This design was run with modified .lib files in place of the original ASAP7 PDK's. Gate delays, capacitances and power were changed (see the excerpt below), so these are not the results of the original ASAP7. The PDK's .lef, .gds and wire RC files are unchanged.

`config.mk`:
```
export PLATFORM = asap7
export DESIGN_NAME = ctrl_cmd_frontend
export DESIGN_NICKNAME = d
export VERILOG_FILES = /design/src/rtl/ctrl_cmd_frontend.sv
export SDC_FILE = /design/constraint.sdc
export NUM_CORES = 1
export LEC_CHECK = 0
export BUFFER_PORTS_ARGS = -buffer_cell BUFx4_ASAP7_75t_R
export CAP_MARGIN = 20
export CORE_MARGIN = 1.5
export CORE_UTILIZATION = 54
export CORNER = TC
export DETAILED_ROUTE_END_ITERATION = 12
export PLACE_DENSITY = 0.77
export SYNTH_ARGS = -nofsm -noshare
export SYNTH_HDL_FRONTEND = slang
export SYNTH_SLANG_ARGS = --single-unit
export TC_NLDM_LIB_FILES = /design/modified/asap7sc7p5t_AO_RVT_TT_nldm_211120.lib /design/modified/asap7sc7p5t_INVBUF_RVT_TT_nldm_220122.lib /design/modified/asap7sc7p5t_OA_RVT_TT_nldm_211120.lib /design/modified/asap7sc7p5t_SIMPLE_RVT_TT_nldm_211120.lib /design/modified/asap7sc7p5t_SEQ_RVT_TT_nldm_220123.lib
```
`constraint.sdc`:
```
# times in ps, capacitances in fF
create_clock -name clk -period 210 [get_ports clk]
set_clock_uncertainty 5 [all_clocks]
set_input_delay 42 -clock clk [delete_from_list [all_inputs] [get_ports clk]]
set_output_delay 42 -clock clk [all_outputs]
set_load 5 [all_outputs]
```
`src/rtl/ctrl_cmd_frontend.sv`:
```
// Purpose: buffers host cache requests and issues them one at a time to the controller FSM, then returns one response for each.
// Latency: a push into an idle, empty block gives cmd_valid_o 2 cycles later, and an illegal op gives rsp_valid_o 2 cycles later.
// Backpressure: req_ready_o drops while the FIFO is full; cmd and rsp stay valid and stable until their handshakes complete.
module ctrl_cmd_frontend #(
    parameter int KEY_WIDTH   = 16,
    parameter int VALUE_WIDTH = 64,
    parameter int DEPTH       = 4,
    parameter int TIMEOUT     = 255
) (
    input  logic                   clk,
    input  logic                   rst_n,
    input  logic                   req_valid_i,
    output logic                   req_ready_o,
    input  logic [2:0]             req_op_i,
    input  logic [KEY_WIDTH-1:0]   req_key_i,
    input  logic [VALUE_WIDTH-1:0] req_value_i,
    output logic                   cmd_valid_o,
    output logic [2:0]             cmd_op_o,
    output logic [KEY_WIDTH-1:0]   cmd_key_o,
    output logic [VALUE_WIDTH-1:0] cmd_value_o,
    input  logic                   cmd_ack_i,
    input  logic                   ctrl_done_i,
    input  logic                   ctrl_error_i,
    output logic                   rsp_valid_o,
    input  logic                   rsp_ready_i,
    output logic [2:0]             rsp_op_o,
    output logic                   rsp_error_o,
    output logic                   rsp_timeout_o,
    output logic                   busy_o
);

    localparam int PTR_W = $clog2(DEPTH);
    localparam int CNT_W = $clog2(DEPTH + 1);
    localparam int WD_W  = $clog2(TIMEOUT + 1);

    localparam logic [CNT_W-1:0] FULL_CNT  = CNT_W'(DEPTH);
    localparam logic [WD_W-1:0]  WD_LAST   = WD_W'(TIMEOUT - 1);
    localparam logic [2:0]       OP_NOOP   = 3'd0;
    localparam logic [2:0]       OP_DELETE = 3'd4;

    typedef struct packed {
        logic [2:0]             op;
        logic [KEY_WIDTH-1:0]   key;
        logic [VALUE_WIDTH-1:0] value;
    } req_t;

    typedef enum logic [1:0] {
        S_IDLE,
        S_ISSUE,
        S_WAIT,
        S_RESP
    } state_t;

    req_t             mem [DEPTH];
    req_t             push_dat;
    req_t             head_dat;
    logic [PTR_W-1:0] wr_ptr_q;
    logic [PTR_W-1:0] rd_ptr_q;
    logic [CNT_W-1:0] count_q;
    logic             push;
    logic             pop;

    state_t           state_q, state_d;
    req_t             iss_q, iss_d;
    logic             err_q, err_d;
    logic             tmo_q, tmo_d;
    logic [WD_W-1:0]  wdog_q, wdog_d;

    assign req_ready_o = (count_q != FULL_CNT);
    // NOOPs complete the handshake but never occupy a slot.
    assign push        = req_valid_i && req_ready_o && (req_op_i != OP_NOOP);
    assign push_dat    = '{op: req_op_i, key: req_key_i, value: req_value_i};
    assign head_dat    = mem[rd_ptr_q];

    always_ff @(posedge clk) begin
        if (push) begin
            mem[wr_ptr_q] <= push_dat;
        end
    end

    always_ff @(posedge clk or negedge rst_n) begin
        if (!rst_n) begin
            wr_ptr_q <= '0;
            rd_ptr_q <= '0;
            count_q  <= '0;
        end else begin
            if (push) begin
                wr_ptr_q <= wr_ptr_q + 1'b1;
            end
            if (pop) begin
                rd_ptr_q <= rd_ptr_q + 1'b1;
            end
            case ({push, pop})
                2'b10:   count_q <= count_q + 1'b1;
                2'b01:   count_q <= count_q - 1'b1;
                default: count_q <= count_q;
            endcase
        end
    end

    always_ff @(posedge clk or negedge rst_n) begin
        if (!rst_n) begin
            state_q <= S_IDLE;
            iss_q   <= '0;
            err_q   <= 1'b0;
            tmo_q   <= 1'b0;
            wdog_q  <= '0;
        end else begin
            state_q <= state_d;
            iss_q   <= iss_d;
            err_q   <= err_d;
            tmo_q   <= tmo_d;
            wdog_q  <= wdog_d;
        end
    end

    always_comb begin
        state_d = state_q;
        iss_d   = iss_q;
        err_d   = err_q;
        tmo_d   = tmo_q;
        wdog_d  = wdog_q;
        pop     = 1'b0;
        case (state_q)
            S_IDLE: begin
                if (count_q != '0) begin
                    pop   = 1'b1;
                    iss_d = head_dat;
                    tmo_d = 1'b0;
                    // Illegal opcodes never reach the controller.
                    if (head_dat.op > OP_DELETE) begin
                        err_d   = 1'b1;
                        state_d = S_RESP;
                    end else begin
                        err_d   = 1'b0;
                        state_d = S_ISSUE;
                    end
                end
            end
            S_ISSUE: begin
                if (cmd_ack_i) begin
                    wdog_d  = '0;
                    state_d = S_WAIT;
                end
            end
            S_WAIT: begin
                // Status takes priority over the watchdog expiring in the same cycle.
                if (ctrl_done_i || ctrl_error_i) begin
                    err_d   = ctrl_error_i;
                    state_d = S_RESP;
                end else if (wdog_q == WD_LAST) begin
                    err_d   = 1'b1;
                    tmo_d   = 1'b1;
                    state_d = S_RESP;
                end else begin
                    wdog_d = wdog_q + 1'b1;
                end
            end
            S_RESP: begin
                if (rsp_ready_i) begin
                    state_d = S_IDLE;
                end
            end
            default: state_d = S_IDLE;
        endcase
    end

    assign cmd_valid_o   = (state_q == S_ISSUE);
    assign cmd_op_o      = iss_q.op;
    assign cmd_key_o     = iss_q.key;
    assign cmd_value_o   = iss_q.value;
    assign rsp_valid_o   = (state_q == S_RESP);
    assign rsp_op_o      = iss_q.op;
    assign rsp_error_o   = rsp_valid_o && err_q;
    assign rsp_timeout_o = rsp_valid_o && tmo_q;
    assign busy_o        = (state_q != S_IDLE) || (count_q != '0);

endmodule

```
`asap7_excerpts/config.mk`:
```
# Some lines of asap7/config.mk
# A value set with ?= is a default, which the design's own settings replace.
export DONT_USE_CELLS          = *x1p*_ASAP7* *xp*_ASAP7*
export DONT_USE_CELLS          += SDF* ICG*
export IO_PLACER_H             ?= M4
export IO_PLACER_V             ?= M5
export MIN_ROUTING_LAYER       ?= M2
export MIN_CLK_ROUTING_LAYER   ?= M4
export MAX_ROUTING_LAYER       ?= M7
```
`asap7_excerpts/tech.lef`:
```
# Some lines of asap7/lef/asap7_tech_1x_201209.lef
LAYER M1
  TYPE ROUTING ;
  DIRECTION VERTICAL ;
  PITCH 0.036 ;
  WIDTH 0.018 ;
END M1
LAYER M2
  TYPE ROUTING ;
  DIRECTION HORIZONTAL ;
  WIDTH 0.018 ;
  PITCH 0.045 0.036 ;
END M2
LAYER M3
  TYPE ROUTING ;
  DIRECTION VERTICAL ;
  PITCH 0.036 ;
  WIDTH 0.018 ;
END M3
LAYER M4
  TYPE ROUTING ;
  DIRECTION HORIZONTAL ;
  PITCH 0.048 ;
  WIDTH 0.024 ;
END M4
LAYER M5
  TYPE ROUTING ;
  DIRECTION VERTICAL ;
  PITCH 0.048 ;
  WIDTH 0.024 ;
END M5
LAYER M6
  TYPE ROUTING ;
  DIRECTION HORIZONTAL ;
  PITCH 0.064 ;
  WIDTH 0.032 ;
END M6
LAYER M7
  TYPE ROUTING ;
  DIRECTION VERTICAL ;
  PITCH 0.064 ;
  WIDTH 0.032 ;
  TYPE ROUTING ;
  DIRECTION VERTICAL ;
END M7
# Some lines of asap7/lef/asap7sc7p5t_28_R_1x_220121a.lef
SITE asap7sc7p5t
  CLASS CORE ;
  SIZE 0.054 BY 0.270 ;
END asap7sc7p5t
```
`asap7_excerpts/setRC.tcl`:
```
# Some lines of asap7/setRC.tcl
# Resistance in kohm and capacitance in fF, per um of wire. Final timing uses extracted values instead.
set_layer_rc -layer M2 -resistance 4.62311E-02 -capacitance 1.84542E-01
set_layer_rc -layer M3 -resistance 3.63251E-02 -capacitance 1.53955E-01
set_layer_rc -layer M4 -resistance 2.03083E-02 -capacitance 1.89434E-01
set_layer_rc -layer M5 -resistance 1.93005E-02 -capacitance 1.71593E-01
set_layer_rc -layer M6 -resistance 1.18619E-02 -capacitance 1.76146E-01
set_layer_rc -layer M7 -resistance 1.25311E-02 -capacitance 1.47030E-01
set_wire_rc -signal -resistance 3.23151E-02 -capacitance 1.73323E-01
set_wire_rc -clock -resistance 5.13971E-02 -capacitance 1.44549E-01
```
`asap7_excerpts/modified/cells.lib`:
```
/* modified .lib (not the original values) */
/* Excerpt of the modified library that the flow read. It holds, for a selection of cell families,
   the type with the most total area after synthesis of the first run. It also covers part of the
   worst setup path after synthesis of the first run. Delay tables are given for some arcs of that
   path, cut to the rows and columns near its slews and loads. The other tables are samples, cut to
   their first index points. Units and nominal conditions, the same in each file, are given once.
   Other cells, attributes and tables are omitted. */
/* /design/modified/asap7sc7p5t_AO_RVT_TT_nldm_211120.lib (modified) */
library (asap7sc7p5t_AO_RVT_TT_nldm_211120) {
  delay_model : table_lookup;
  capacitive_load_unit (1,ff);
  leakage_power_unit : "1pW";
  time_unit : "1ps";
  voltage_unit : "1V";
  nom_voltage : 0.7;
  lu_table_template (delay_template_7x7_x1) {
    variable_1 : input_net_transition;
    variable_2 : total_output_net_capacitance;
  }
  power_lut_template (power_template_7x7_x1) {
    variable_1 : input_transition_time;
    variable_2 : total_output_net_capacitance;
  }
  cell (AO21x1_ASAP7_75t_R) {
    area : 0.08748;
    leakage_power () {
      value : 111.626;
    }
    pin (Y) {
      direction : output;
      function : "(A1 * A2) + (B)";
      max_capacitance : 46.08;
      internal_power () {
        related_pin : "B";
        when : "(!A1 * !A2)";
        rise_power (power_template_7x7_x1) {
          index_1 ("5, 10");
          index_2 ("0.72, 1.44, 2.88");
          values ( \
            "0.102083, 0.106177, 0.109529", \
            "0.0978811, 0.101744, 0.10522" \
          );
        }
      }
    }
    pin (A1) {
      direction : input;
      capacitance : 0.606067;
    }
    pin (A2) {
      direction : input;
      capacitance : 0.621322;
    }
    pin (B) {
      direction : input;
      capacitance : 0.622103;
    }
  }
  cell (AOI21x1_ASAP7_75t_R) {
    area : 0.11664;
    pin (Y) {
      direction : output;
      function : "(!A1 * !B) + (!A2 * !B)";
      max_capacitance : 23.04;
      timing () {
        related_pin : "A2";
        timing_sense : negative_unate;
        timing_type : combinational;
        cell_rise (delay_template_7x7_x1) {
          index_1 ("10, 20");
          index_2 ("0.36, 0.72, 1.44");
          values ( \
            "8.7763, 9.99724, 12.4603", \
            "10.7234, 12.14, 14.7659" \
          );
        }
      }
    }
    pin (A1) {
      direction : input;
      capacitance : 1.21265;
    }
    pin (A2) {
      direction : input;
      capacitance : 1.04999;
    }
    pin (B) {
      direction : input;
      capacitance : 1.23646;
    }
  }
}
/* /design/modified/asap7sc7p5t_INVBUF_RVT_TT_nldm_220122.lib (modified) */
library (asap7sc7p5t_INVBUF_RVT_TT_nldm_211120) {
  lu_table_template (delay_template_7x7_x1) {
    variable_1 : input_net_transition;
    variable_2 : total_output_net_capacitance;
  }
  cell (BUFx2_ASAP7_75t_R) {
    area : 0.0729;
    leakage_power () {
      value : 91.4054;
    }
    pin (Y) {
      direction : output;
      function : "A";
      max_capacitance : 92.16;
      timing () {
        related_pin : "A";
        timing_sense : positive_unate;
        timing_type : combinational;
        cell_rise (delay_template_7x7_x1) {
          index_1 ("5, 10");
          index_2 ("1.44, 2.88, 5.76");
          values ( \
            "9.5979, 11.477, 14.8632", \
            "10.6054, 12.445, 15.8933" \
          );
        }
      }
    }
    pin (A) {
      direction : input;
      capacitance : 0.657163;
    }
  }
  cell (INVx1_ASAP7_75t_R) {
    area : 0.04374;
    leakage_power () {
      value : 37.3459;
    }
    pin (Y) {
      direction : output;
      function : "!A";
      max_capacitance : 46.08;
      timing () {
        related_pin : "A";
        timing_sense : negative_unate;
        timing_type : combinational;
        cell_rise (delay_template_7x7_x1) {
          index_1 ("5, 10");
          index_2 ("0.72, 1.44");
          values ( \
            "6.42365, 9.15236", \
            "8.0904, 10.8028" \
          );
        }
      }
    }
    pin (A) {
      direction : input;
      capacitance : 0.712917;
    }
  }
}
/* /design/modified/asap7sc7p5t_OA_RVT_TT_nldm_211120.lib (modified) */
library (asap7sc7p5t_OA_RVT_TT_nldm_211120) {
  lu_table_template (delay_template_7x7_x1) {
    variable_1 : input_net_transition;
    variable_2 : total_output_net_capacitance;
  }
  cell (OA211x2_ASAP7_75t_R) {
    area : 0.11664;
    leakage_power () {
      value : 117.25;
    }
    pin (Y) {
      direction : output;
      function : "(A1 * B * C) + (A2 * B * C)";
      max_capacitance : 92.16;
      timing () {
        related_pin : "A1";
        timing_sense : positive_unate;
        timing_type : combinational;
        cell_rise (delay_template_7x7_x1) {
          index_1 ("5, 10, 20");
          index_2 ("1.44, 2.88");
          values ( \
            "26.0492, 30.1948", \
            "27.4444, 31.5952", \
            "30.5091, 34.6449" \
          );
        }
      }
    }
    pin (A1) {
      direction : input;
      capacitance : 0.580829;
    }
    pin (A2) {
      direction : input;
      capacitance : 0.615121;
    }
    pin (B) {
      direction : input;
      capacitance : 0.468636;
    }
    pin (C) {
      direction : input;
      capacitance : 0.4813;
    }
  }
}
/* /design/modified/asap7sc7p5t_SIMPLE_RVT_TT_nldm_211120.lib (modified) */
library (asap7sc7p5t_SIMPLE_RVT_TT_nldm_211120) {
  lu_table_template (delay_template_7x7_x1) {
    variable_1 : input_net_transition;
    variable_2 : total_output_net_capacitance;
  }
  power_lut_template (power_template_7x7_x1) {
    variable_1 : input_transition_time;
    variable_2 : total_output_net_capacitance;
  }
  cell (AND4x1_ASAP7_75t_R) {
    area : 0.10206;
    leakage_power () {
      value : 86.6001;
    }
    pin (Y) {
      direction : output;
      function : "(A * B * C * D)";
      max_capacitance : 46.08;
      timing () {
        related_pin : "A";
        timing_sense : positive_unate;
        timing_type : combinational;
        cell_rise (delay_template_7x7_x1) {
          index_1 ("5, 10, 20");
          index_2 ("0.72, 1.44");
          values ( \
            "15.5856, 18.0267", \
            "16.2536, 18.7156", \
            "17.8, 20.2386" \
          );
        }
      }
    }
    pin (A) {
      direction : input;
      capacitance : 0.713544;
    }
    pin (B) {
      direction : input;
      capacitance : 0.663025;
    }
    pin (C) {
      direction : input;
      capacitance : 0.659165;
    }
    pin (D) {
      direction : input;
      capacitance : 0.681335;
    }
  }
  cell (NAND2x1_ASAP7_75t_R) {
    area : 0.08748;
    leakage_power () {
      value : 115.869;
    }
    pin (Y) {
      direction : output;
      function : "(!A) + (!B)";
      max_capacitance : 46.08;
      timing () {
        related_pin : "A";
        timing_sense : negative_unate;
        timing_type : combinational;
        cell_rise (delay_template_7x7_x1) {
          index_1 ("5, 10, 20");
          index_2 ("0.72, 1.44");
          values ( \
            "9.96202, 12.8076", \
            "11.6088, 14.5478", \
            "15.1207, 18.0043" \
          );
        }
      }
    }
    pin (A) {
      direction : input;
      capacitance : 1.18822;
    }
    pin (B) {
      direction : input;
      capacitance : 1.1884;
    }
  }
  cell (NOR2x1_ASAP7_75t_R) {
    area : 0.08748;
    leakage_power () {
      value : 85.3453;
    }
    pin (Y) {
      direction : output;
      function : "(!A * !B)";
      max_capacitance : 46.08;
      timing () {
        related_pin : "A";
        timing_sense : negative_unate;
        timing_type : combinational;
        cell_rise (delay_template_7x7_x1) {
          index_1 ("5, 10, 20");
          index_2 ("0.72, 1.44");
          values ( \
            "7.97669, 10.388", \
            "9.26898, 11.6994", \
            "11.3208, 14.0251" \
          );
        }
      }
      internal_power () {
        related_pin : "B";
        rise_power (power_template_7x7_x1) {
          index_1 ("5, 10");
          index_2 ("0.72, 1.44, 2.88");
          values ( \
            "0.266855, 0.272085, 0.275843", \
            "0.258394, 0.266442, 0.268674" \
          );
        }
      }
    }
    pin (A) {
      direction : input;
      capacitance : 0.901224;
    }
    pin (B) {
      direction : input;
      capacitance : 0.915462;
    }
  }
  cell (OR3x1_ASAP7_75t_R) {
    area : 0.08748;
    leakage_power () {
      value : 115.58;
    }
    pin (Y) {
      direction : output;
      function : "(A) + (B) + (C)";
      max_capacitance : 46.08;
    }
    pin (A) {
      direction : input;
      capacitance : 0.556018;
    }
    pin (B) {
      direction : input;
      capacitance : 0.519878;
    }
    pin (C) {
      direction : input;
      capacitance : 0.520147;
    }
  }
  cell (OR4x1_ASAP7_75t_R) {
    area : 0.10206;
    pin (Y) {
      direction : output;
      function : "(A) + (B) + (C) + (D)";
      max_capacitance : 46.08;
      timing () {
        related_pin : "A";
        timing_sense : positive_unate;
        timing_type : combinational;
        cell_fall (delay_template_7x7_x1) {
          index_1 ("20, 40");
          index_2 ("2.88, 5.76");
          values ( \
            "39.6178, 49.2278", \
            "44.5352, 54.1528" \
          );
        }
      }
      timing () {
        related_pin : "D";
        timing_sense : positive_unate;
        timing_type : combinational;
        cell_fall (delay_template_7x7_x1) {
          index_1 ("20, 40");
          index_2 ("0.72, 1.44, 2.88");
          values ( \
            "34.4076, 37.9564, 43.696", \
            "37.3762, 40.9147, 46.6252" \
          );
        }
      }
    }
    pin (A) {
      direction : input;
      capacitance : 0.560404;
    }
    pin (B) {
      direction : input;
      capacitance : 0.518744;
    }
    pin (C) {
      direction : input;
      capacitance : 0.51491;
    }
    pin (D) {
      direction : input;
      capacitance : 0.533198;
    }
  }
  cell (OR5x1_ASAP7_75t_R) {
    area : 0.11664;
    pin (Y) {
      direction : output;
      function : "(A) + (B) + (C) + (D) + (E)";
      max_capacitance : 46.08;
      timing () {
        related_pin : "E";
        timing_sense : positive_unate;
        timing_type : combinational;
        cell_fall (delay_template_7x7_x1) {
          index_1 ("20, 40");
          index_2 ("2.88, 5.76");
          values ( \
            "52.3921, 62.7097", \
            "55.2057, 65.522" \
          );
        }
      }
    }
    pin (A) {
      direction : input;
      capacitance : 0.485661;
    }
    pin (B) {
      direction : input;
      capacitance : 0.441487;
    }
    pin (C) {
      direction : input;
      capacitance : 0.439926;
    }
    pin (D) {
      direction : input;
      capacitance : 0.440518;
    }
    pin (E) {
      direction : input;
      capacitance : 0.475587;
    }
  }
  cell (TIEHIx1_ASAP7_75t_R) {
    area : 0.04374;
    leakage_power () {
      value : 1.08727;
    }
    pin (H) {
      direction : output;
      function : "1";
    }
  }
  cell (XNOR2x2_ASAP7_75t_R) {
    area : 0.16038;
    leakage_power () {
      value : 298.037;
    }
    pin (Y) {
      direction : output;
      function : "(A * B) + (!A * !B)";
      max_capacitance : 92.16;
      timing () {
        related_pin : "A";
        timing_sense : positive_unate;
        timing_type : combinational;
        when : "B";
        cell_rise (delay_template_7x7_x1) {
          index_1 ("5, 10, 20");
          index_2 ("1.44, 2.88, 5.76");
          values ( \
            "17.205, 20.1086, 25.0949", \
            "18.1121, 21.0153, 26.0027", \
            "19.8784, 22.772, 27.7408" \
          );
        }
      }
    }
    pin (A) {
      direction : input;
      capacitance : 0.914296;
    }
    pin (B) {
      direction : input;
      capacitance : 0.883927;
    }
  }
}
/* /design/modified/asap7sc7p5t_SEQ_RVT_TT_nldm_220123.lib (modified) */
library (asap7sc7p5t_SEQ_RVT_TT_nldm_220123) {
  lu_table_template (delay_template_7x7) {
    variable_1 : input_net_transition;
    variable_2 : total_output_net_capacitance;
  }
  power_lut_template (passive_power_template_7x1) {
    variable_1 : input_transition_time;
  }
  cell (DFFASRHQNx1_ASAP7_75t_R) {
    area : 0.37908;
    pin (QN) {
      direction : output;
      function : "IQN";
      max_capacitance : 46.08;
      timing () {
        related_pin : "CLK";
        timing_sense : non_unate;
        timing_type : rising_edge;
        cell_fall (delay_template_7x7) {
          index_1 ("5, 10");
          index_2 ("2.88, 5.76, 11.52");
          values ( \
            "57.8058, 69.355, 87.9436", \
            "59.293, 70.8421, 89.4348" \
          );
        }
      }
    }
    pin (CLK) {
      direction : input;
      capacitance : 0.476786;
    }
    pin (D) {
      direction : input;
      capacitance : 0.578529;
    }
    pin (RESETN) {
      direction : input;
      capacitance : 0.761984;
    }
    pin (SETN) {
      direction : input;
      capacitance : 1.11183;
    }
    ff (IQN,IQNN) {
      clear : "!SETN";
      clocked_on : "CLK";
      next_state : "!D";
      preset : "!RESETN";
    }
  }
  cell (DFFHQNx1_ASAP7_75t_R) {
    area : 0.2916;
    leakage_power () {
      value : 158.519;
    }
    pin (QN) {
      direction : output;
      function : "IQN";
      max_capacitance : 46.08;
    }
    pin (CLK) {
      direction : input;
      capacitance : 0.488978;
      internal_power () {
        when : "(!D * !QN)";
        fall_power (passive_power_template_7x1) {
          index_1 ("5, 10");
          values ( \
            "0.4935, 0.490548" \
          );
        }
      }
    }
    pin (D) {
      direction : input;
      capacitance : 0.575587;
    }
    ff (IQN,IQNN) {
      clocked_on : "CLK";
      next_state : "!D";
    }
  }
}
```
(results with the modified .lib)
[Yosys cells after proc, flatten, opt, wreduce, memory -nomap -nowiden]
Memory sizes are Yosys's and may differ from the RTL's.
Index checks and enable logic that the tools add are counted.
Word-level totals
  flip-flop bits (word level): 102
  bits in writable memories: 332
  input bits: 90
  output and inout bits: 92
  logic and storage cells: 73
  memories kept: 1
Cells by class
  add/subtract/negate cells: 5
  magnitude comparators: 1
  equal/unequal tests: 14
  multiplexer cells: 24
  reduce and logical (&&, ||, !) cells: 18
Memories
  mem: words 4, width 83, rd ports 1, clocked after Yosys merged registers in 0, wr ports 1, RTL line 54  | req_t mem [DEPTH];
Operator list (number)
  8-bit 2-to-1 mux: 3
  8-bit case mux with 2 select lines: 1
  2-bit 2-to-1 mux: 6
  4-bit AND reduction: 3
  1-bit 2-to-1 mux: 10
  8-bit by 1-bit adder with 8-bit output (second input constant): 1
  8-bit == test (second input constant): 1
  2-bit inequality test (second input constant): 4
  2-bit case mux with 4 select lines: 1
  2-bit nonzero test: 4
  2-bit == test (second input constant): 3
  3-bit inequality test (second input constant): 2
  3-bit case mux with 2 select lines: 1
  3-bit nonzero test: 2
  2-bit by 1-bit adder with 2-bit output (second input constant): 2
  2-bit by 1-bit == test with 1-bit output (second input constant): 2
  1-bit logical AND: 4
  2-bit by 1-bit inequality test with 1-bit output (second input constant): 2
  1-bit case mux with 2 select lines: 2
  3-bit by 1-bit adder with 3-bit output (second input constant): 1
  3-bit > comparator (second input constant): 1
  3-bit AND reduction: 1
  3-bit by 1-bit subtractor with 3-bit output (second input constant): 1
  2-bit logical NOT: 1
  2 further kinds: 3

[Depth between registers and ports, before layout]
Gate-level depths: netlist of the first run.
  word-level depth: 5
  mapped depth: 8
  depth with buffers taken out: 5

[Least setup slack after synthesis of the first run]
OpenSTA, ideal clock, no wires.
  path type: flip-flop to flip-flop
  from: register wdog_q[1]
  to: register tmo_q
  arrival: 206.5 ps
  data required time: 186.4 ps
  setup slack: -20.2 ps
  stages on the path, launching flop included: 5
  buffers on the path: 0
  period minus slack after synthesis: 230.2 ps
  cell sequence: DFFASRHQNx1 -> OR4x1 -> OR5x1 -> OR4x1 -> AOI21x1
Between the ends
  cells in the longest elaborated chain, start to end: 3
Ends and longest elaborated chain
  start: declaration: RTL line 67  | logic [WD_W-1:0] wdog_q, wdog_d;
  start signal: assignment: RTL line 113  | wdog_q <= wdog_d;
  8-bit == test: RTL line 151  | end else if (wdog_q == WD_LAST) begin
  2-bit inequality test (no source line)
  4-bit AND reduction (no source line)
  end signal: assignment: RTL line 112  | tmo_q <= tmo_d;
  end: declaration: RTL line 66  | logic tmo_q, tmo_d;
Every way passes these cells.
A chain may end at the register's enable or synchronous reset.

[Worst setup path in the final report of the first run]
  from: register count_q[1]
  to: memory mem[3][37] in the netlist's numbering
Between the ends
  cells in the longest elaborated chain, start to end: 5
Ends and longest elaborated chain
  start: declaration: RTL line 59  | logic [CNT_W-1:0] count_q;
  start signal: assignment: RTL line 94  | 2'b10: count_q <= count_q + 1'b1;
  start signal: assignment: RTL line 95  | 2'b01: count_q <= count_q - 1'b1;
  start signal: assignment: RTL line 96  | default: count_q <= count_q;
  3-bit inequality test: RTL line 69  | assign req_ready_o = (count_q != FULL_CNT);
  1-bit logical AND (2 in series): RTL line 71  | assign push = req_valid_i && req_ready_o && (req_op_i != OP_NOOP);
  1-bit 2-to-1 mux: RTL line 76  | if (push) begin
  1-bit 2-to-1 mux (not written as such): RTL line 77  | mem[wr_ptr_q] <= push_dat;
  end: declaration: RTL line 54
Every way passes these cells.

[Cells and area after synthesis of the first run, for the excerpt's cell types]
Cells by type
  DFFHQNx1: number 332, total area 96.811 um2
  DFFASRHQNx1: number 102, total area 38.666 um2
  NOR2x1: number 340, total area 29.743 um2
  AO21x1: number 316, total area 27.644 um2
  NAND2x1: number 173, total area 15.134 um2
  AOI21x1: number 61, total area 7.115 um2
  BUFx2: number 90, total area 6.561 um2
  INVx1: number 143, total area 6.255 um2
  AND4x1: number 61, total area 6.226 um2
  OA211x2: number 53, total area 6.182 um2
  OR3x1: number 31, total area 2.712 um2
  XNOR2x2: number 6, total area 0.962 um2
  OR4x1: number 4, total area 0.408 um2
  OR5x1: number 1, total area 0.117 um2
  TIEHIx1: number 1, total area 0.044 um2
  types not in the excerpt (17): number 264, total area 28.970 um2
  all cells: number 1978, total area 273.550 um2

[Slew, load and delay along the worst setup path after synthesis of the first run]
OpenSTA, ideal clock, no wires.
Start of the path
  path type: flip-flop to flip-flop
  launch clock arrival: 0.0 ps
Arcs
  DFFASRHQNx1: timing arc CLK to QN, edge in and out rise to fall, input slew 0.0 ps, load capacitance 3.76 fF, arc delay 59.8 ps, arrival at the output 59.8 ps
  OR4x1: timing arc A to Y, edge in and out fall to fall, input slew 37.6 ps, load capacitance 3.37 fF, arc delay 45.6 ps, arrival at the output 105.4 ps
  OR5x1: timing arc E to Y, edge in and out fall to fall, input slew 27.9 ps, load capacitance 2.89 fF, arc delay 53.5 ps, arrival at the output 159.0 ps
  OR4x1: timing arc D to Y, edge in and out fall to fall, input slew 27.6 ps, load capacitance 1.05 fF, arc delay 37.2 ps, arrival at the output 196.1 ps
  AOI21x1: timing arc A2 to Y, edge in and out fall to rise, input slew 14.3 ps, load capacitance 0.58 fF, arc delay 10.4 ps, arrival at the output 206.5 ps
At the end point
  arrival: 206.5 ps
  data required time: 186.4 ps
  setup slack: -20.2 ps

(results with the modified .lib)
==> summary.md, run 1 <==
| Metric | Value |
|---|---|
| Ratio of cells with drive above 1 in the final layout | 42.5% |
| Yosys cell types | 32 |
| Yosys warnings | 1 |
| Vias in the first global route | 18300 |
| HP Start | req_value_i[30] |
| Mean area per synthesized cell | 0.138 um2 |
| DIE WIDTH | 25.5 um |
| Complex-gate fraction of the synthesized area | 20.5% |
| Most common cell after layout, fill and taps aside | DFFHQNx1 |
| WP data arrival | 275 ps |
| Seq/Total Area, Yosys | 49.5% |
| FF-to-FF path depth | 8 |
| Status | finished with violations |
| Req. time, crit path | 250 ps |
| Drt initial violations | 489 |
| Syn Std Cell Area | 274 um2 |
| Final hold vios | 0 |
| Type of origin of the critical path | flop |
| Post-layout utilization of the core | 72.9% |
| Final min period | 235 ps |
| Final wirelength | 6690 um |
| Global-route wire length before repair | 9850 um |
| Final ANT Viol Nets | 0 |
| IO Pins | 182 |
| Initial Utilization | 55.0% |
| Maxcap violations | 0 |
| Synthesized-area fraction occupied by adder cells | 0% |
| CTS sink cnt | 434 |
| Global route overflow | 0 |
| CTS Buffer Depth | 3 |
| DP HPWL | 4160 um |
| Wire per inst | 2.56 um |
| Largest family of logic cells by synthesized area | simple AND/OR/NAND/NOR gates |
| Final Slew Violations | 0 |
| Worst hold endpoint | mem[1][30] |
| WHS | 1.11 ps |
| Drt first pass iters | 4 |
| Reg2reg start | count_q[1] |
| Simple-gate share of the synthesized area | 22.6% |
| Clock-pin slew on the worst setup and hold paths | 15 ps |
| Relative slew slack | 74.5% |
| Peak VDD IR | 14.5 mV |
| Slew @ Worst Pin | 81.6 ps |
| Syn Inst Count | 1978 |
| Tcrit/Tclk final | 112% |
| Vias per inst | 7.65 |
| GP Congestion | 0.555 |
| Nets@finish | 2518 |
| Crit path max fanout | 8 |
| Core area | 497 um2 |
| Critical path type | flop to flop |
| Failing checks | negative setup slack |
| # diodes | 0 |
| Reg-to-reg slack, setup | -25 ps |
| Leak Pwr | 258 nW |
| Clock root buffer | BUFx8 |
| Die Area | 651 um2 |
| Final worst slack | -24.9 ps |
| Cts bufs inserted | 21 |
| Type of the tightest min-delay check | input port to flop |
| Reg2reg end | mem[3][37] |
| Fmax | 4260 MHz |
| Power Density | 39000 mW/mm2 |
| Via total after detailed routing | 19900 |
| Largest net degree at the start of global routing | 37 |
| FP Rows | 82 |
| XOR/XNOR Fraction of Synth Area | 0.410% |
| I/O Buffers | 181 |
| Area growth from synthesis to layout | 32.5% |
| CTS H-tree depth | 1 |
| Worst Hold Depth | 2 |
| Most frequent cells in the layout | DFFHQNx1, NOR2x2, AO21x1, BUFx4, NAND2x1 |
| Flops & latches, synth | 434 |
| RSZ-0062 raised after global routing | yes |
| Total Routing Usage GR | 11.6% |
| Worst-Skew Late Latency | 55 ps |
| Crit path capture type | flop |
| Setup Viol. Count Final | 348 |
| CTS tree | built |
| # fillers | 2230 |
| Die height | 25.5 um |
| DRC viols | 0 |
==> kinds of logic (layout without fill, tap and decap cells) <==
logic type,after synthesis,count (layout)
simple gates,694,695
other cells,1,102
xor+xnor,7,7
flops,434,434
compound gates,548,548
buf+inv,294,657
==> worst max-delay path, stage by stage, from the launching register on <==
cell and delay, ps:
DFFASRHQNx1 56, NAND2x1 26, OA211x2 41, BUFx3 12, AND3x4 22, BUFx12f 11, BUFx12f 12, NOR2x2 8
AO21x1 19
==> Yosys cell counts (all sizes together) <==
cell type / n / area, um2
AND2: 65 / 5.69
AND3: 11 / 1.02
AND4: 61 / 6.23
AO21: 337 / 29.8
AO22: 1 / 0.131
AO221: 60 / 8.75
AOI21: 61 / 7.12
AOI211: 1 / 0.175
AOI221: 1 / 0.204
BUF: 150 / 12.9
DFFASRHQN: 102 / 38.7
DFFHQN: 332 / 96.8
INV: 144 / 6.31
NAND2: 173 / 15.1
NOR2: 340 / 29.7
OA21: 26 / 2.65
OA211: 53 / 6.18
OA22: 1 / 0.146
OAI21: 7 / 0.816
OR2: 8 / 0.700
OR3: 31 / 2.71
OR4: 4 / 0.408
OR5: 1 / 0.117
TIEHI: 1 / 0.0437
XNOR2: 6 / 0.962
XOR2: 1 / 0.160
==> through the flow <==
| stage | area [um2] | instances | total power, mW | worst slack (ps) | TNS (ps) |
|---|---|---|---|---|---|
| floorplan | 295 | 2079 | 10.5 | -13.8 | -977 |
| global placement | 316 | 2410 | 11.4 | -34.3 | -8757 |
| detailed placement | 316 | 2410 | 11.5 | -38.4 | -9618 |
| CTS | 347 | 2552 | 13.6 | -13.7 | -2022 |
| global route | 363 | 2607 | 14.6 | -27.8 | -7203 |
| finish | 363 | 2607 | 14.1 | -24.9 | -6164 |
==> power by group <==
group          leakage [nW]  total, mW  internal (mW)  switching, mW
clock network          8.15       1.43          0.567          0.868
registers              64.9       5.20           4.01           1.19
logic                   185       7.51           3.75           3.76
==> what timing repair did <==
| action | 4_1_cts | 5_1_grt |
|---|---|---|
| endpoints found under the setup margin | 349 | 411 |
| hold endpoints to repair | 86 | 16 |
| setup buffers | 44 | 44 |
| gates cloned | 36 | 17 |
| gates resized for setup | 240 | 202 |
| hold buffers | 25 | 8 |
| pin swaps | 24 | 44 |
==> cell type report <==
type	count	area [um2]	share of cell area, %
Multi-Input combinational cell	1250	139	38.4
Tap cell	164	4.78	1.32
Sequential cell	434	135	37.4
Clock buffer	35	7.86	2.17
Inverter	144	6.62	1.83
Tie cell	102	4.46	1.23
Clock inverter	3	0.452	0.125
Timing Repair Buffer	475	63.6	17.5
==> layer usage <==
layer  up-vias  GRT usage [%]  wire (um)
M1        7353              -          -
M2       11100           27.6       2350
M3        1310           24.5       3390
M4         139           2.36        791
M5           0           1.94        156
M6           0              0          0
M7           -              0          0
==> worst max-delay path by stage <==
stage	to	startpoint
CTS	rsp_error_o	state_q[1]
detailed placement	mem[0][43]	req_op_i[2]
finish	mem[3][37]	count_q[1]
global route	mem[3][13]	count_q[1]
global placement	mem[0][43]	req_op_i[2]
floorplan	tmo_q	wdog_q[1]
==> sequential cells by signal, summed over array words and instances, names as in the netlist, 2 cells and up <==
register	count
state_q	2
wr_ptr_q	2
cmd_op_o	3
mem	332
wdog_q	8
count_q	3
rd_ptr_q	2
cmd_key_o	16
cmd_value_o	64
(Power assumes the default switching activity.)
==> run 2, diff against run 1 <==
--- a/config.mk
+++ b/config.mk
@@ -6,12 +6,12 @@
 export NUM_CORES = 1
 export LEC_CHECK = 0
 export BUFFER_PORTS_ARGS = -buffer_cell BUFx4_ASAP7_75t_R
-export CAP_MARGIN = 20
 export CORE_MARGIN = 1.5
 export CORE_UTILIZATION = 54
 export CORNER = TC
 export DETAILED_ROUTE_END_ITERATION = 12
 export PLACE_DENSITY = 0.77
+export REMOVE_ABC_BUFFERS = 1
 export SYNTH_ARGS = -nofsm -noshare
 export SYNTH_HDL_FRONTEND = slang
 export SYNTH_SLANG_ARGS = --single-unit
(results with the modified .lib)
==> run 2 against run 1 <==
The flow still finishes with violations (negative setup slack). Clock power is 4% higher. Wire length down 3.0%. Via count fell by 1.9%. Final cell count decreased by 1.7%. Sequential power shrank 1%. Die area stayed put. Total power fell by 1.2%. Sequential cell count unchanged.
==> summary.md, run 2 (synthesis gave the netlist of run 1 again) <==
| Metric | Value |
|---|---|
| GP Congestion | 0.545 (was 0.555) |
| Most frequent cells in the layout | DFFHQNx1, AO21x1, NOR2x2, BUFx4, INVx1 (was DFFHQNx1, NOR2x2, AO21x1, BUFx4, NAND2x1) |
| I/O Buffers | 181 (unchanged) |
| Req. time, crit path | 250 ps (about the same) |
| Cts bufs inserted | 20 (was 21) |
| Final worst slack | -16.0 ps (was -24.9 ps) |
| Status | finished with violations (unchanged) |
| Wire per inst | 2.53 um (was 2.56 um) |
| Global route overflow | 0 (unchanged) |
| Most common cell after layout, fill and taps aside | DFFHQNx1 (unchanged) |
| Drt first pass iters | 4 (unchanged) |
| Type of the tightest min-delay check | input port to flop (unchanged) |
| Worst path cell trace | NAND2x1, OA211x2, BUFx6f, AND3x4, BUFx6f, BUFx12f, BUFx12f, NOR2x1, AO21x1 (was NAND2x1, OA211x2, BUFx3, AND3x4, BUFx12f, BUFx12f, NOR2x2, AO21x1) |
| CP max stage delay | 56 ps (about the same) |
| IO Pins | 182 (unchanged) |
| CTS Buffer Depth | 3 (unchanged) |
| Crit-path slowest cell | DFFASRHQNx1 (unchanged) |
| Final min period | 226 ps (was 235 ps) |
| Total Routing Usage GR | 11.0% (was 11.6%) |
| Vias per inst | 7.64 (was 7.65) |
| WP data arrival | 266 ps (was 275 ps) |
| Tcrit/Tclk final | 108% (was 112%) |
| DRC viols | 0 (unchanged) |
| Max reg flops | 332 (unchanged) |
| Area growth from synthesis to layout | 29.7% (was 32.5%) |
| Final ANT Viol Nets | 0 (unchanged) |
| FP Rows | 82 (unchanged) |
| WHS | 2.92 ps (was 1.11 ps) |
| # fillers | 2219 (was 2230) |
| Final hold vios | 0 (unchanged) |
| DP HPWL | 3880 um (was 4160 um) |
| Failing checks | negative setup slack (unchanged) |
| Via total after detailed routing | 19600 (was 19900) |
| Critical path type | flop to flop (unchanged) |
| Crit path max fanout | 7 (was 8) |
| Power Density | 39400 mW/mm2 (was 39000 mW/mm2) |
| Clock root buffer | BUFx8 (unchanged) |
| Design area | 355 um2 (was 363 um2) |
| # diodes | 0 (unchanged) |
| Largest net degree at the start of global routing | 56 (was 37) |
| Type of origin of the critical path | flop (unchanged) |
| Most flop-heavy register | mem (unchanged) |
| Worst-Skew Late Latency | 54 ps (was 55 ps) |
| Nets@finish | 2474 (was 2518) |
| Vias in the first global route | 17500 (was 18300) |
| Place WS | -23.9 ps (was -38.4 ps) |
| Ratio of cells with drive above 1 in the final layout | 38.5% (was 42.5%) |
| Relative slew slack | 53.0% (was 74.5%) |
| Maxcap violations | 0 (unchanged) |
| CTS tree | built (unchanged) |
| Final Slew Violations | 0 (unchanged) |
| Die Area | 651 um2 (unchanged) |
| Initial Utilization | 55.0% (unchanged) |
| Clock-pin slew on the worst setup and hold paths | 13 ps (was 15 ps) |
| Fmax | 4420 MHz (was 4260 MHz) |
| Die height | 25.5 um (unchanged) |
| Drt initial violations | 471 (was 489) |
| Peak VDD IR | 13.3 mV (was 14.5 mV) |
| RSZ-0062 raised after global routing | yes (unchanged) |
| Setup Viol. Count Final | 377 (was 348) |
| CTS H-tree depth | 1 (unchanged) |
| Placement Cell Area | 304 um2 (was 316 um2) |
| Final wirelength | 6490 um (was 6690 um) |
| Core area | 497 um2 (unchanged) |
| CTS sink cnt | 434 (unchanged) |
| Crit path capture type | flop (unchanged) |
| Slew @ Worst Pin | 151 ps (was 81.6 ps) |
| Leak Pwr | 250 nW (was 258 nW) |
| DIE WIDTH | 25.5 um (unchanged) |
| Global-route wire length before repair | 9420 um (was 9850 um) |
==> run 2: through the flow <==
stage / total power [mW] / TNS (ps) / instances / util [%]
3_3_place_gp: 10.8 / -5454 / 2404 / 61.1
4_1_cts: 13.0 / -1622 / 2486 / 66.2
2_1_floorplan: 8.98 / -157263 / 1929 / -
3_5_place_dp: 10.9 / -6170 / 2404 / 61.1
5_1_grt: 14.4 / -4900 / 2562 / 71.3
6_report: 14.0 / -3503 / 2562 / 71.3
==> run 2: area by class of cell <==
type	count	area, um2	share of cell area [%]
tie cells	102	4.46	1.26
repair buffers	433	60.0	16.9
clock buffers	32	8.27	2.33
well taps	164	4.78	1.35
flip-flops and latches	434	135	38.2
multi-input cells	1249	135	38.0
clock inverters	4	0.365	0.103
inverters	144	6.53	1.84
==> run 2: report_power, final <==
part	switching, mW	total (mW)	internal, mW	leakage, nW
Sequential	1.14	5.15	4.01	64.9
Combinational	3.72	7.34	3.63	176
Clock	0.874	1.49	0.611	8.84
==> run 2: repair_timing <==
action,CTS,global route
pin swaps,11,65
endpoints found under the hold margin,14,22
setup endpoints to repair,390,422
cloned,31,32
resized for setup,213,337
setup buffers,13,44
hold buffers,3,9
==> run 2: final timing paths <==
path,from,to,slack (ps),cells past startpoint
worst min register to register,tmo_q,tmo_q,49,1
max in group asynchronous,rst_n,cmd_value_o[24],95,5
worst min-delay path,req_value_i[48],mem[1][48],3,2
worst max-delay path,count_q[0],mem[3][62],-16,9
worst max register to register,count_q[0],mem[3][62],-16,9
min in group asynchronous,rst_n,cmd_key_o[8],12,4
==> run 2: per-layer routing <==
metal | up-vias | wire, um | global-route usage, %
M5 | 0 | 154 | 1.78
M6 | 0 | 0 | 0
M2 | 10800 | 2330 | 27.2
M4 | 153 | 797 | 2.02
M7 | - | 0 | 0
M1 | 7262 | - | -
M3 | 1365 | 3210 | 22.7
==> run 2: critical path: cells and delay by family (launching register included) <==
family	cells	cell delay, ps
flops	1	56
simple gates	3	54
buf+inv	4	42
compound gates	2	52
==> run 3, diff against run 2 <==
--- a/config.mk
+++ b/config.mk
@@ -5,12 +5,13 @@
 export SDC_FILE = /design/constraint.sdc
 export NUM_CORES = 1
 export LEC_CHECK = 0
-export BUFFER_PORTS_ARGS = -buffer_cell BUFx4_ASAP7_75t_R
 export CORE_MARGIN = 1.5
-export CORE_UTILIZATION = 54
+export CORE_UTILIZATION = 55
 export CORNER = TC
+export CTS_CLUSTER_SIZE = 20
 export DETAILED_ROUTE_END_ITERATION = 12
-export PLACE_DENSITY = 0.77
+export DONT_BUFFER_PORTS = 1
+export PLACE_DENSITY = 0.75
 export REMOVE_ABC_BUFFERS = 1
 export SYNTH_ARGS = -nofsm -noshare
 export SYNTH_HDL_FRONTEND = slang
(results with the modified .lib)
==> run 3 against run 2 <==
The run still ends with negative setup slack unresolved. Fmax shrank 0.63%. Register-to-register slack is essentially flat. Sequential cell count is the same. Worst setup slack lost 1.4 ps. Critical path type unchanged.
==> summary.md, run 3 (synthesis gave the netlist of run 1 again) <==
| Metric | Value |
|---|---|
| Status | finished with violations (unchanged) |
| Failing checks | negative setup slack (unchanged) |
| Final min period | 227 ps (was 226 ps) |
| CTS tree | built (unchanged) |
| Worst path cell trace | NAND2x1, OA211x2, BUFx6f, AND3x4, BUFx6f, BUFx12f, BUFx12f, NOR2x1, AO21x2 (was NAND2x1, OA211x2, BUFx6f, AND3x4, BUFx6f, BUFx12f, BUFx12f, NOR2x1, AO21x1) |
| Worst-Skew Late Latency | 59 ps (was 54 ps) |
| Multi-input gate area | 137 um2 (was 135 um2) |
| Slew @ Worst Pin | 169 ps (was 151 ps) |
| Maxcap violations | 0 (unchanged) |
| Type of origin of the critical path | flop (unchanged) |
| DP HPWL | 3600 um (was 3880 um) |
| Final worst slack | -17.4 ps (was -16.0 ps) |
| RSZ-0062 raised after global routing | yes (unchanged) |
| Die Area | 640 um2 (was 651 um2) |
| Final Power | 13.9 mW (was 14.0 mW) |
| Final ANT Viol Nets | 0 (unchanged) |
| Crit path capture type | flop (unchanged) |
| FP Rows | 82 (unchanged) |
| Most frequent cells in the layout | DFFHQNx1, AO21x1, NOR2x2, BUFx2, NAND2x1 (was DFFHQNx1, AO21x1, NOR2x2, BUFx4, INVx1) |
| Largest net degree at the start of global routing | 83 (was 56) |
| Die height | 25.3 um (was 25.5 um) |
| Critical path type | flop to flop (unchanged) |
| Final Slew Violations | 0 (unchanged) |
| Max reg flops | 332 (unchanged) |
| WP data arrival | 271 ps (was 266 ps) |
| Fmax | 4400 MHz (was 4420 MHz) |
| Crit path max fanout | 8 (was 7) |
| Place WS | -18.3 ps (was -23.9 ps) |
| GP Congestion | 0.541 (was 0.545) |
| Ratio of cells with drive above 1 in the final layout | 40.3% (was 38.5%) |
| Most flop-heavy register | mem (unchanged) |
| CTS Buffer Depth | 3 (unchanged) |
| Global-route wire length before repair | 9660 um (was 9420 um) |
| Clock-pin slew on the worst setup and hold paths | 11 ps (was 13 ps) |
| Type of the tightest min-delay check | input port to flop (unchanged) |
| IO Pins | 182 (unchanged) |
| CP max stage delay | 55 ps (was 56 ps) |
| Cts bufs inserted | 25 (was 20) |
| Tcrit/Tclk final | 108% (about the same) |
| Req. time, crit path | 254 ps (was 250 ps) |
| Via total after detailed routing | 19700 (was 19600) |
| Final wirelength | 6680 um (was 6490 um) |
| Clock root buffer | BUFx8 (unchanged) |
| Crit-path slowest cell | DFFASRHQNx1 (unchanged) |
| DRC viols | 0 (unchanged) |
| Initial Utilization | 55.5% (was 55.0%) |
| Total Routing Usage GR | 11.6% (was 11.0%) |
| CTS H-tree depth | 1 (unchanged) |
| Core area | 493 um2 (was 497 um2) |
| Design area | 355 um2 (about the same) |
| Setup Viol. Count Final | 353 (was 377) |
| Vias per inst | 7.66 (was 7.64) |
| Wire per inst | 2.59 um (was 2.53 um) |
| Leak Pwr | 251 nW (was 250 nW) |
| CTS sink cnt | 434 (unchanged) |
| Drt first pass iters | 6 (was 4) |
| Reg area | 135 um2 (unchanged) |
| Final hold vios | 0 (unchanged) |
| I/O Buffers | 0 (was 181) |
| Placement Cell Area | 284 um2 (was 304 um2) |
| Nets@finish | 2483 (was 2474) |
| Area growth from synthesis to layout | 29.8% (was 29.7%) |
| # fillers | 2054 (was 2219) |
| Peak VDD IR | 16.5 mV (was 13.3 mV) |
| Vias in the first global route | 17700 (was 17500) |
| Relative slew slack | 47.2% (was 53.0%) |
| Global route overflow | 0 (unchanged) |
| Drt initial violations | 475 (was 471) |
| Most common cell after layout, fill and taps aside | DFFHQNx1 (unchanged) |
| DIE WIDTH | 25.3 um (was 25.5 um) |
| Power Density | 39100 mW/mm2 (was 39400 mW/mm2) |
| # diodes | 0 (unchanged) |
-- run 3: changes by cell type in the layout (fill, tap and decap cells not counted), moves of 4 or more --
cell | before | now
NOR2x2 | 222 | 267
BUFx4 | 181 | 6
BUFx16f | 21 | 25
BUFx12f | 83 | 93
NOR2x1 | 118 | 73
NAND2x2 | 41 | 30
NAND2x1 | 132 | 143
BUFx2 | 15 | 204
BUFx4f | 31 | 22
-- run 3: worst paths after layout --
path,from,end,slack [ps],cells past startpoint
max,count_q[0],mem[3][77],-17,9
min,req_op_i[0],mem[2][80],3,2
max reg2reg,count_q[0],mem[3][77],-17,9
min reg2reg,tmo_q,tmo_q,49,1
max in group asynchronous,rst_n,wr_ptr_q[1],142,4
min in group asynchronous,rst_n,cmd_key_o[0],4,3
-- run 3: repair_timing --
action | 4_1_cts | 5_1_grt
hold buffers | 185 | 0
endpoints found under the hold margin | 437 | 0
gates cloned | 56 | 19
setup buffers | 28 | 44
pin swaps | 23 | 84
endpoints found under the setup margin | 340 | 423
-- run 3: worst max-delay path: cells and delay by family (launching register included) --
kind | cells | cell delay, ps
flip-flops | 1 | 55
AO/OA/AOI/OAI | 2 | 54
AND/OR/NAND/NOR | 3 | 53
buffers and inverters | 4 | 43
-- run 3: per-layer routing --
layer	global-route usage, %	wire (um)	up-vias
M7	0	0	-
M6	0	0	0
M5	1.73	162	2
M4	2.59	851	150
M3	23.7	3230	1434
M2	28.3	2430	10900
M1	-	-	7285
-- run 3: power by group --
part | leakage, nW | switching (mW) | internal, mW
clock network | 9.52 | 0.897 | 0.664
registers | 64.9 | 1.16 | 4.02
logic | 177 | 3.69 | 3.45
-- run 3: layout make-up --
cell class	instances	area share (%)
Multi-Input combinational cell	1249	38.6
Sequential cell	434	38.2
Timing Repair Buffer	437	16.1
Clock buffer	45	2.65
Inverter	144	1.82
Tap cell	164	1.35
Tie cell	102	1.26
Clock inverter	1	0.0904
-- run 3: stage by stage --
stage	instances	hold slack, ps	setup TNS (ps)	utilization [%]
6_report	2576	3.07	-3448	72.1
5_1_grt	2576	0.166	-4765	72.1
4_1_cts	2526	0.00763	-1639	68.6
3_5_place_dp	2212	22.8	-2083	57.7
3_3_place_gp	2212	22.1	-1598	57.7
2_1_floorplan	1929	18.8	-157263	-
